`src/rtl/ifetch_unit.sv`:
```
// Instruction-fetch stage: owns the PC, addresses the combinational-read
// instruction memory and registers the returned word into IF/ID.
// Supports stall, flush, branch/jump redirect, and stops on HALT_WORD.
// Optional macro IFETCH_PC_RANGE_CHECK_EN adds a FAULT state for PCs
// beyond the instruction memory; without it, addresses wrap.
module ifetch_unit #(
  parameter int                    DATA_WIDTH = 32,
  parameter int                    ADDR_WIDTH = 6,
  parameter int                    MEM_SIZE   = 64,
  parameter logic [31:0]           RESET_PC   = 32'h0000_0000,
  parameter logic [DATA_WIDTH-1:0] HALT_WORD  = 32'hFFFF_FFFF
) (
  input  logic                  clk,
  input  logic                  rst,
  input  logic                  stall,
  input  logic                  flush,
  input  logic                  redirect_valid,
  input  logic [31:0]           redirect_pc,
  output logic [ADDR_WIDTH-1:0] instr_addr,
  input  logic [DATA_WIDTH-1:0] instr,
  output logic [31:0]           pc,
  output logic [DATA_WIDTH-1:0] if_id_instr,
  output logic [31:0]           if_id_pc_plus4,
  output logic                  if_id_valid,
  output logic                  halted,
  output logic                  fetch_fault
);

  // The PC-to-word mapping below assumes a power-of-two memory.
  if (MEM_SIZE != (1 << ADDR_WIDTH)) begin : g_size_check
    $error("ifetch_unit: MEM_SIZE must equal 2**ADDR_WIDTH");
  end

`ifdef IFETCH_PC_RANGE_CHECK_EN
  typedef enum logic [1:0] {RUN = 2'd0, HALT = 2'd1, FAULT = 2'd2} state_t;
`else
  typedef enum logic [1:0] {RUN = 2'd0, HALT = 2'd1} state_t;
`endif

  state_t                  state_q, state_n;
  logic [31:0]             pc_q, pc_n;
  logic [DATA_WIDTH-1:0]   instr_q, instr_n;
  logic [31:0]             pc_plus4_q, pc_plus4_n;
  logic                    valid_q, valid_n;
  logic [31:0]             pc_inc;
  logic                    out_of_range;
  logic                    unused_redirect_lsbs;

  // Redirect targets are word aligned; the low bits are simply dropped.
  assign unused_redirect_lsbs = ^redirect_pc[1:0];

  assign pc_inc     = pc_q + 32'd4;
  assign instr_addr = pc_q[ADDR_WIDTH+1:2];

`ifdef IFETCH_PC_RANGE_CHECK_EN
  assign out_of_range = (pc_q[31:ADDR_WIDTH+2] != '0);
`else
  assign out_of_range = 1'b0;
`endif

  // Register PC, IF/ID and fetch state; reset clears everything.
  always_ff @(posedge clk) begin
    if (rst) begin
      state_q    <= RUN;
      pc_q       <= RESET_PC;
      instr_q    <= '0;
      pc_plus4_q <= '0;
      valid_q    <= 1'b0;
    end else begin
      state_q    <= state_n;
      pc_q       <= pc_n;
      instr_q    <= instr_n;
      pc_plus4_q <= pc_plus4_n;
      valid_q    <= valid_n;
    end
  end

  // Next-state: redirect > flush > stall > normal fetch/halt/fault action.
  always_comb begin
    state_n    = state_q;
    pc_n       = pc_q;
    instr_n    = instr_q;
    pc_plus4_n = pc_plus4_q;
    valid_n    = valid_q;
    if (redirect_valid) begin
      pc_n       = {redirect_pc[31:2], 2'b00};
      instr_n    = '0;
      pc_plus4_n = '0;
      valid_n    = 1'b0;
      state_n    = RUN;
    end else if (flush) begin
      instr_n    = '0;
      pc_plus4_n = '0;
      valid_n    = 1'b0;
    end else if (stall) begin
      // hold everything
    end else begin
      case (state_q)
        RUN: begin
          if (out_of_range) begin
`ifdef IFETCH_PC_RANGE_CHECK_EN
            state_n    = FAULT;
`endif
            instr_n    = '0;
            pc_plus4_n = '0;
            valid_n    = 1'b0;
          end else if (instr == HALT_WORD) begin
            // The halt word itself is never issued downstream.
            state_n    = HALT;
            instr_n    = '0;
            pc_plus4_n = '0;
            valid_n    = 1'b0;
          end else begin
            instr_n    = instr;
            pc_plus4_n = pc_inc;
            valid_n    = 1'b1;
            pc_n       = pc_inc;
          end
        end
        default: begin
          valid_n = 1'b0;
        end
      endcase
    end
  end

  assign pc             = pc_q;
  assign if_id_instr    = instr_q;
  assign if_id_pc_plus4 = pc_plus4_q;
  assign if_id_valid    = valid_q;
  assign halted         = (state_q == HALT);
`ifdef IFETCH_PC_RANGE_CHECK_EN
  assign fetch_fault    = (state_q == FAULT);
`else
  assign fetch_fault    = 1'b0;
`endif

endmodule

```
`config.mk`:
```
export PLATFORM = asap7
export DESIGN_NAME = ifetch_unit
export DESIGN_NICKNAME = d
export VERILOG_FILES = /design/src/rtl/ifetch_unit.sv
export SDC_FILE = /design/constraint.sdc
export NUM_CORES = 1
export LEC_CHECK = 0
export BUFFER_PORTS_ARGS = -buffer_cell BUFx3_ASAP7_75t_R
export CORE_AREA = 1 1 14.5 11.4
export CORNER = TC
export DETAILED_ROUTE_END_ITERATION = 8
export DIE_AREA = 0 0 15.5 12.4
export PLACE_DENSITY = 0.9
export SLEW_MARGIN = 25
export SYNTH_ARGS = -nofsm -noshare
export SYNTH_HDL_FRONTEND = slang
export SYNTH_SLANG_ARGS = --single-unit
```
`constraint.sdc`:
```
# times in ps, capacitances in fF
create_clock -name clk -period 375 [get_ports clk]
set_input_delay 37.5 -clock clk [delete_from_list [all_inputs] [get_ports clk]]
set_output_delay 37.5 -clock clk [all_outputs]
set_load 1 [all_outputs]
```
# Word level (Yosys, flattened, before mapping)
# Cells that the tools add are included.
# W data, S select, Z words.
[word_totals]
regBits = 98
[classes]
n_eq_ne = 4
reduce_logical = 8
n_bitwise = 2
mux = 9
add_sub_neg = 1
[op_table]
columns = ["cell", "n"]
rows = [
  ["$mux W32", 7],
  ["$add A32 B3 Y32 const B", 1],
  ["$eq A32 B32 Y1 const B", 1],
  ["$reduce_and A4 Y1", 2],
  ["$ne A2 B1 Y1 const B", 2],
  ["$reduce_and A3 Y1", 1],
  ["$reduce_or A3 Y1", 1],
  ["$logic_not A2 Y1", 1],
  ["$mux W1", 2],
  ["$ne A2 B2 Y1 const B", 1],
  ["$not A1 Y1", 2],
  ["$reduce_and A2 Y1", 1],
  ["$reduce_bool A2 Y1", 1],
  ["$reduce_or A2 Y1", 1],
]

# Logic depth before layout (Yosys ltp)
# Gate-level depths: netlist (run 1).
[logic_depth]
word_depth = 6
ltp_mapped = 8
ltp_nobuf = 6

# Least setup slack after synthesis (run 1)
# Ideal clock, no wire load.
[synth_timing]
path_type = "register -> register"
start = "reg pc_q[5] (netlist: pc[5])"
end = "reg pc_q[22] (netlist: pc[22])"
t_arrival_ps = 328.8
setup_ps = 6.3
n_path_buf = 1
synth_period_minus_slack_ps = 335.2
t_required_ps = 368.7
slack_ps = 39.8
stages_incl_launch_ff = 8
cell_sequence = "DFFHQNx1 OR5x1 OR4x1 BUFx6f OR3x1 OR3x1 XNOR2x1 AO32x1"
[synth_between]
elab_chain_cells = 6
[synth_rtl]
columns = ["element", "line", "rtl"]
rows = [
  ["start: declaration", "41", "logic [31:0] pc_q, pc_n;"],
  ["start signal: assignment", "71", "pc_q <= pc_n;"],
  ["$add A32 B3 Y32", "52", "assign pc_inc = pc_q + 32'd4;"],
  ["$mux W32", "107", "end else if (instr == HALT_WORD) begin"],
  ["$mux W32", "98", "case (state_q)"],
  ["$mux W32", "95", "end else if (stall) begin"],
  ["$mux W32", "91", "end else if (flush) begin"],
  ["$mux W32", "85", "if (redirect_valid) begin"],
]
# No other way between the ends. The select of a mux whose other input is x is not followed.
# A chain may end at the register's enable or synchronous reset.

# Worst setup path in the final report (run 1)
[layout_timing]
start = "reg pc_q[6] (netlist: pc[6])"
end = "reg pc_q[31] (netlist: pc[31])"
# Same word-level chain as after synthesis.

==> metrics.cfg, run 1 <==
[run_status]
status=completed

[detailed_routing]
drt-initial-drc-count=193
antenna_left=0
routed_via_density=7.18
drt_pre_antenna_iters=4
drcViolationCount=0
vias=6005
drt_wl_total_um=1770
wire_per_inst_um=2.12

[layout]
most-common-layout-cells=182 x BUFx3, 101 x INVx1, 94 x DFFHQNx1
diodes=0
fill_cells=671
layout-drive-gt1-share=0.457
utilization=0.654
instances_no_fill=836
multi_input_area_um2=33.9
layout.nets=824
register_area_um2=27.4
final_common_cell=BUFx3
syn_to_final_growth_pct=30.0

[global_route]
grt_max_degree=48
gr-total-overflow=0
grt_pass1_wl_um=2600
grt_pass1_vias=5388
grtUsageTotal=0.105

[logic_synthesis]
yosysUniqueCellTypes=29
synth_warnings=1
ys_ff_latch=94
synth_ff_type=DFFHQNx1
netlist_instances=560
async_reset_ff_frac=0
ys_seq_area_frac=0.395
syn_avg_cell_area_um2=0.124
synth_area_um2=69.5

[sta]
finClkSkew_ps=4.52
fmax_ghz=2.89
rsz0062_at_grt=no
timing.hold.ws_ps=2.63
worst_pin_slew_ps=137
timing.final.crit_share=0.924
slew_headroom=0.573
finalSetupViolCount=0
hold_violations=0
setup-tns-final_ps=0
finalMaxSlewViolations=0
layout_min_cycle_time_ps=346

[floorplan]
initial_core_util=0.503
row_count=38
fp.dieArea_um2=192
ios=174
design.core.area_um2=138
die_h_um=12.4
die_w_um=15.5

[power_and_ir_drop]
p_leak_nw=86.6
power_density_nw_per_um2=7130
ir_drop_mv=2.87

[cts]
cts_resized=0
cts_hold_buffers=10
htree_levels=3
postCtsSetupBuffers=0
clock_path_buffers=2
cts_made_buffers=9
clkTransAtPathRegs_ps=31
clk_latency_ps=68
cts.root.buffer_cell=BUFx4
cts_tree=built
clock-sinks=94

[place]
dp.cells=772
port-buffer-count=166
globalplace.congestion=0.593
hpwl_um=1250

[critical_path]
crit_required_ps=430
worstPathArrival_ps=402
crit_path_start_kind=register
endpoint_kind=register
critPathMaxFanout=9
path_class=reg -> reg

[worst_hold_path]
hold_path.class=in -> reg

[run]
maxCapViolCount=0

-- metal layers --
layer / up-vias / global-route usage / wire (um) / part of all wire
M1: 2271 / - / - / -
M2: 3072 / 0.244 / 644 / 0.36
M3: 556 / 0.193 / 794 / 0.45
M4: 106 / 0.0484 / 243 / 0.14
M5: 0 / 0.0340 / 87 / 0.049
M6: 0 / 0 / 0 / 0
M7: - / 0 / 0 / 0
-- power breakdown --
group	internal (mW)	total, mW	switching (mW)
clock	0.105	0.219	0.114
sequential	0.305	0.313	0.00826
combinational	0.0609	0.112	0.0511
-- final timing paths --
path / startpoint / slack, ps / cells after the start / end
max reg2reg: pc[6] / 29 / 6 / pc[31]
max: pc[6] / 29 / 6 / pc[31]
min: redirect_pc[14] / 3 / 4 / pc[14]
min reg2reg: if_id_pc_plus4[19] / 67 / 2 / if_id_pc_plus4[19]
-- registers in the layout (all words and copies together) (netlist names) --
register        flops
if_id_valid         1
state_q             1
if_id_pc_plus4     30
if_id_instr        32
pc                 30
-- final cells by class --
type                       count  area share
clock buffer                  11      0.0199
clock inverter                 5      0.0103
inverter                     101      0.0489
multi-input combinational    314       0.375
sequential                    94       0.304
tap                           76      0.0245
tie                            5     0.00242
timing repair buffer         230       0.215
-- synth_stat cells, drive strengths merged, types with 5 or more instances --
| library cell | n | area (um^2) |
|---|---|---|
| AND2 | 55 | 4.81 |
| AND4 | 5 | 0.510 |
| AO21 | 8 | 0.700 |
| AO22 | 49 | 6.43 |
| AO32 | 32 | 3.73 |
| BUF | 50 | 3.72 |
| DFFHQN | 94 | 27.4 |
| INV | 101 | 4.42 |
| NAND2 | 16 | 1.40 |
| NOR2 | 33 | 2.89 |
| OA21 | 6 | 0.612 |
| OA211 | 10 | 1.17 |
| OAI21 | 9 | 1.05 |
| OAI22 | 9 | 1.31 |
| OR2 | 13 | 1.14 |
| OR3 | 20 | 1.75 |
| OR4 | 13 | 1.33 |
| XNOR2 | 16 | 2.58 |
-- critical path: stages, from the launching register on --
cell and delay, ps:
DFFHQNx1 68, OR5x1 56, OR4x1 62, OR4x1 54, OR3x1 36, XNOR2x2 31
AO32x1 24
-- logic make-up after synthesis --
group,count (synthesis),synth area share
and+or+nand+nor,166,0.217
other,1,0.000630
xor gates and xnor gates,16,0.0372
DFF,94,0.395
AOI/OAI and AO/OA,132,0.234
buffers and inverters,151,0.117
-- per-stage QoR --
step / power, mW / cell area, um^2 / setup slack, ps
finish: 0.644 / 90.3 / 28.5
CTS: 0.637 / 87.5 / 27.3
floorplan: 0.390 / 69.6 / 39.8
global placement: 0.426 / 84.1 / 31.1
global route: 0.660 / 90.3 / 17.9
detailed placement: 0.428 / 84.1 / 29.6
(Power assumes the default switching activity.)
==> inputs of run 2 (changes only) <==
--- a/config.mk
+++ b/config.mk
@@ -5,12 +5,13 @@
 export SDC_FILE = /design/constraint.sdc
 export NUM_CORES = 1
 export LEC_CHECK = 0
+export ABC_CLOCK_PERIOD_IN_PS = 375
 export BUFFER_PORTS_ARGS = -buffer_cell BUFx3_ASAP7_75t_R
-export CORE_AREA = 1 1 14.5 11.4
+export CORE_AREA = 1 1 18.7 14.5
 export CORNER = TC
 export DETAILED_ROUTE_END_ITERATION = 8
-export DIE_AREA = 0 0 15.5 12.4
-export PLACE_DENSITY = 0.9
+export DIE_AREA = 0 0 19.7 15.5
+export PLACE_DENSITY = 0.5
 export SLEW_MARGIN = 25
 export SYNTH_ARGS = -nofsm -noshare
 export SYNTH_HDL_FRONTEND = slang
==> metrics.cfg, run 2 (same netlist as run 1, synthesis figures left out) <==
[run_status]
status=completed  ; unchanged

[detailed_routing]
dr_wl_m3_um=840  ; was 794 um
drt_pre_antenna_iters=4  ; unchanged
vias=5854  ; was 6005
drcViolationCount=0  ; unchanged
drt_wl_total_um=1950  ; was 1770 um
drt-initial-drc-count=109  ; was 193
routed_via_density=6.74  ; was 7.18
wire_per_inst_um=2.24  ; was 2.12 um
antenna_left=0  ; unchanged
wl_m2_um=812  ; was 644 um
wl_m4_um=189  ; was 243 um
highest_layer=M5  ; unchanged

[cts]
htree_levels=3  ; unchanged
clock_path_buffers=2  ; unchanged
clock-sinks=94  ; unchanged
clk_latency_ps=68  ; about the same
cts_tree=built  ; unchanged
cts_resized=0  ; unchanged
clkTransAtPathRegs_ps=32  ; was 31 ps
postCtsSetupBuffers=0  ; unchanged
cts_made_buffers=9  ; unchanged
cts.root.buffer_cell=BUFx4  ; unchanged

[sta]
slew_headroom=0.573  ; about the same
fmax_ghz=2.88  ; was 2.89 GHz
rsz0062_at_grt=no  ; unchanged
layout_min_cycle_time_ps=347  ; was 346 ps
finClkSkew_ps=5.12  ; was 4.52 ps
hold_violations=0  ; unchanged
finalMaxSlewViolations=0  ; unchanged
worst_pin_slew_ps=137  ; about the same
finalSetupViolCount=0  ; unchanged
timing.final.crit_share=0.926  ; was 0.924
setup-tns-final_ps=0  ; unchanged

[global_route]
grt_pass1_wl_um=2940  ; was 2600 um
gr-total-overflow=0  ; unchanged
grt_pass1_vias=5487  ; was 5388
grt_max_degree=49  ; was 48
grtUsageTotal=0.0766  ; was 0.105

[power_and_ir_drop]
p_comb_frac=0.190  ; was 0.174
seqPwrFrac=0.516  ; was 0.486
power_density_nw_per_um2=6630  ; was 7130 nW/um^2
intPower_mw=0.425  ; was 0.471 mW
ir_drop_mv=1.76  ; was 2.87 mV
p_leak_nw=86.6  ; about the same
p_sw_mw=0.181  ; was 0.173 mW
pwr-share-clk=0.294  ; was 0.340
swShare=0.299  ; was 0.269

[worst_hold_path]
whs_path_depth=4  ; unchanged
hold_path.class=in -> reg  ; unchanged
hold_end=pc[9]  ; was pc[14]
hp-start=redirect_pc[9]  ; was redirect_pc[14]

[layout]
utilization=0.391  ; was 0.654
layout.nets=834  ; was 824
instances_no_fill=868  ; was 836
diodes=0  ; unchanged
fill_cells=1201  ; was 671
final_common_cell=BUFx3  ; unchanged
syn_to_final_growth_pct=31.5  ; was 30.0%
largest_register_ffs=32  ; unchanged
layout-drive-gt1-share=0.464  ; was 0.457
most-common-layout-cells=185 x BUFx3, 101 x INVx1, 94 x DFFHQNx1  ; was 182 x BUFx3, 101 x INVx1, 94 x DFFHQNx1

[critical_path]
cp_top_family=simple AND/OR/NAND/NOR gates  ; unchanged
crit_required_ps=430  ; about the same
max_stage_delay_ps=71  ; was 68 ps
worstPathArrival_ps=402  ; about the same
crit_path_start_kind=register  ; unchanged
path_class=reg -> reg  ; unchanged
rrSetupSlack_ps=28  ; was 29 ps
critPathMaxFanout=4  ; was 9
worstRegToRegCells=6  ; unchanged
crit_top_cell=OR4x1  ; unchanged
r2r-end=if_id_pc_plus4[31]  ; was pc[31]
cp_slowest_cell=DFFHQNx1  ; unchanged
timing.rr.start=pc[6]  ; unchanged
endpoint_kind=register  ; unchanged
path_buf_inv=0  ; unchanged
path_cells=OR5x1 > OR4x1 > OR4x1 > OR3x1 > XNOR2x2 > AO32x1  ; unchanged
crit_path_start=pc[6]  ; unchanged

[floorplan]
initial_core_util=0.297  ; was 0.503
die_h_um=15.5  ; was 12.4 um
die_w_um=19.7  ; was 15.5 um
row_count=49  ; was 38
design.core.area_um2=234  ; was 138 um^2
ios=174  ; unchanged
fp.dieArea_um2=305  ; was 192 um^2

[place]
globalplace.congestion=0.545  ; was 0.593
port-buffer-count=166  ; unchanged
hpwl_um=1470  ; was 1250 um
dp.cells=798  ; was 772

[run]
maxCapViolCount=0  ; unchanged

[run 2: cell count changes in the layout (fill, tap and decap cells not counted)]
cell / delta
BUFx24: -2
BUFx3: +3
INVx3: -2
BUFx6f: +1
INVx5: +3
CKINVDCx5p33: +1
BUFx2: +6
[run 2: tightest hold or removal path, stage by stage]
cell	delay (ps)
BUFx3	14
NAND2x1	7
OA211x2	22
NOR2x1	9
[run 2: how the worst max path moves through the flow]
stage                         end  slack [ps]  cells past startpoint
2_1_floorplan              pc[22]          40                      7
4_1_cts        if_id_pc_plus4[31]          25                      6
3_3_place_gp      if_id_instr[30]          16                      8
5_1_grt                    pc[31]          20                      6
3_5_place_dp      if_id_instr[18]          13                      8
6_report       if_id_pc_plus4[31]          28                      6
[run 2: through the flow]
step	worst slack, ps	area [um^2]	power, mW	hold slack (ps)
2_1_floorplan	39.8	69.6	0.390	42.7
3_5_place_dp	12.5	85.1	0.431	62.1
4_1_cts	25.4	90.7	0.609	0.0972
5_1_grt	19.9	91.4	0.625	0.173
3_3_place_gp	16.2	85.1	0.431	60.8
6_report	27.6	91.4	0.605	3.15
[run 2: what timing repair did]
item,in CTS,in global routing
endpoints found under the hold margin,47,9
endpoints found under the setup margin,0,0
hold buffers,45,9
[run 2: area by class of cell]
type	instances	area, um^2	share of cell area
multi-input cells	314	33.9	0.371
inverters	101	4.42	0.0483
well taps	98	2.86	0.0313
tie cells	5	0.219	0.00239
clock buffers	9	0.919	0.0101
clock inverters	7	1.41	0.0155
repair buffers	240	20.3	0.222
flip-flops and latches	94	27.4	0.300
[run 2: power groups by stage]
stage / logic [mW] / clock network [mW] / registers (mW)
2_1_floorplan: 0.0649 / 0 / 0.325
3_3_place_gp: 0.105 / 0 / 0.326
3_5_place_dp: 0.105 / 0 / 0.326
4_1_cts: 0.114 / 0.182 / 0.313
5_1_grt: 0.121 / 0.191 / 0.313
6_report: 0.115 / 0.178 / 0.313
[run 2: metal layers]
metal	vias up	track usage
M7	-	0
M4	115	0.0328
M6	0	0
M5	0	0.0278
M1	2291	-
M3	371	0.136
M2	3077	0.180
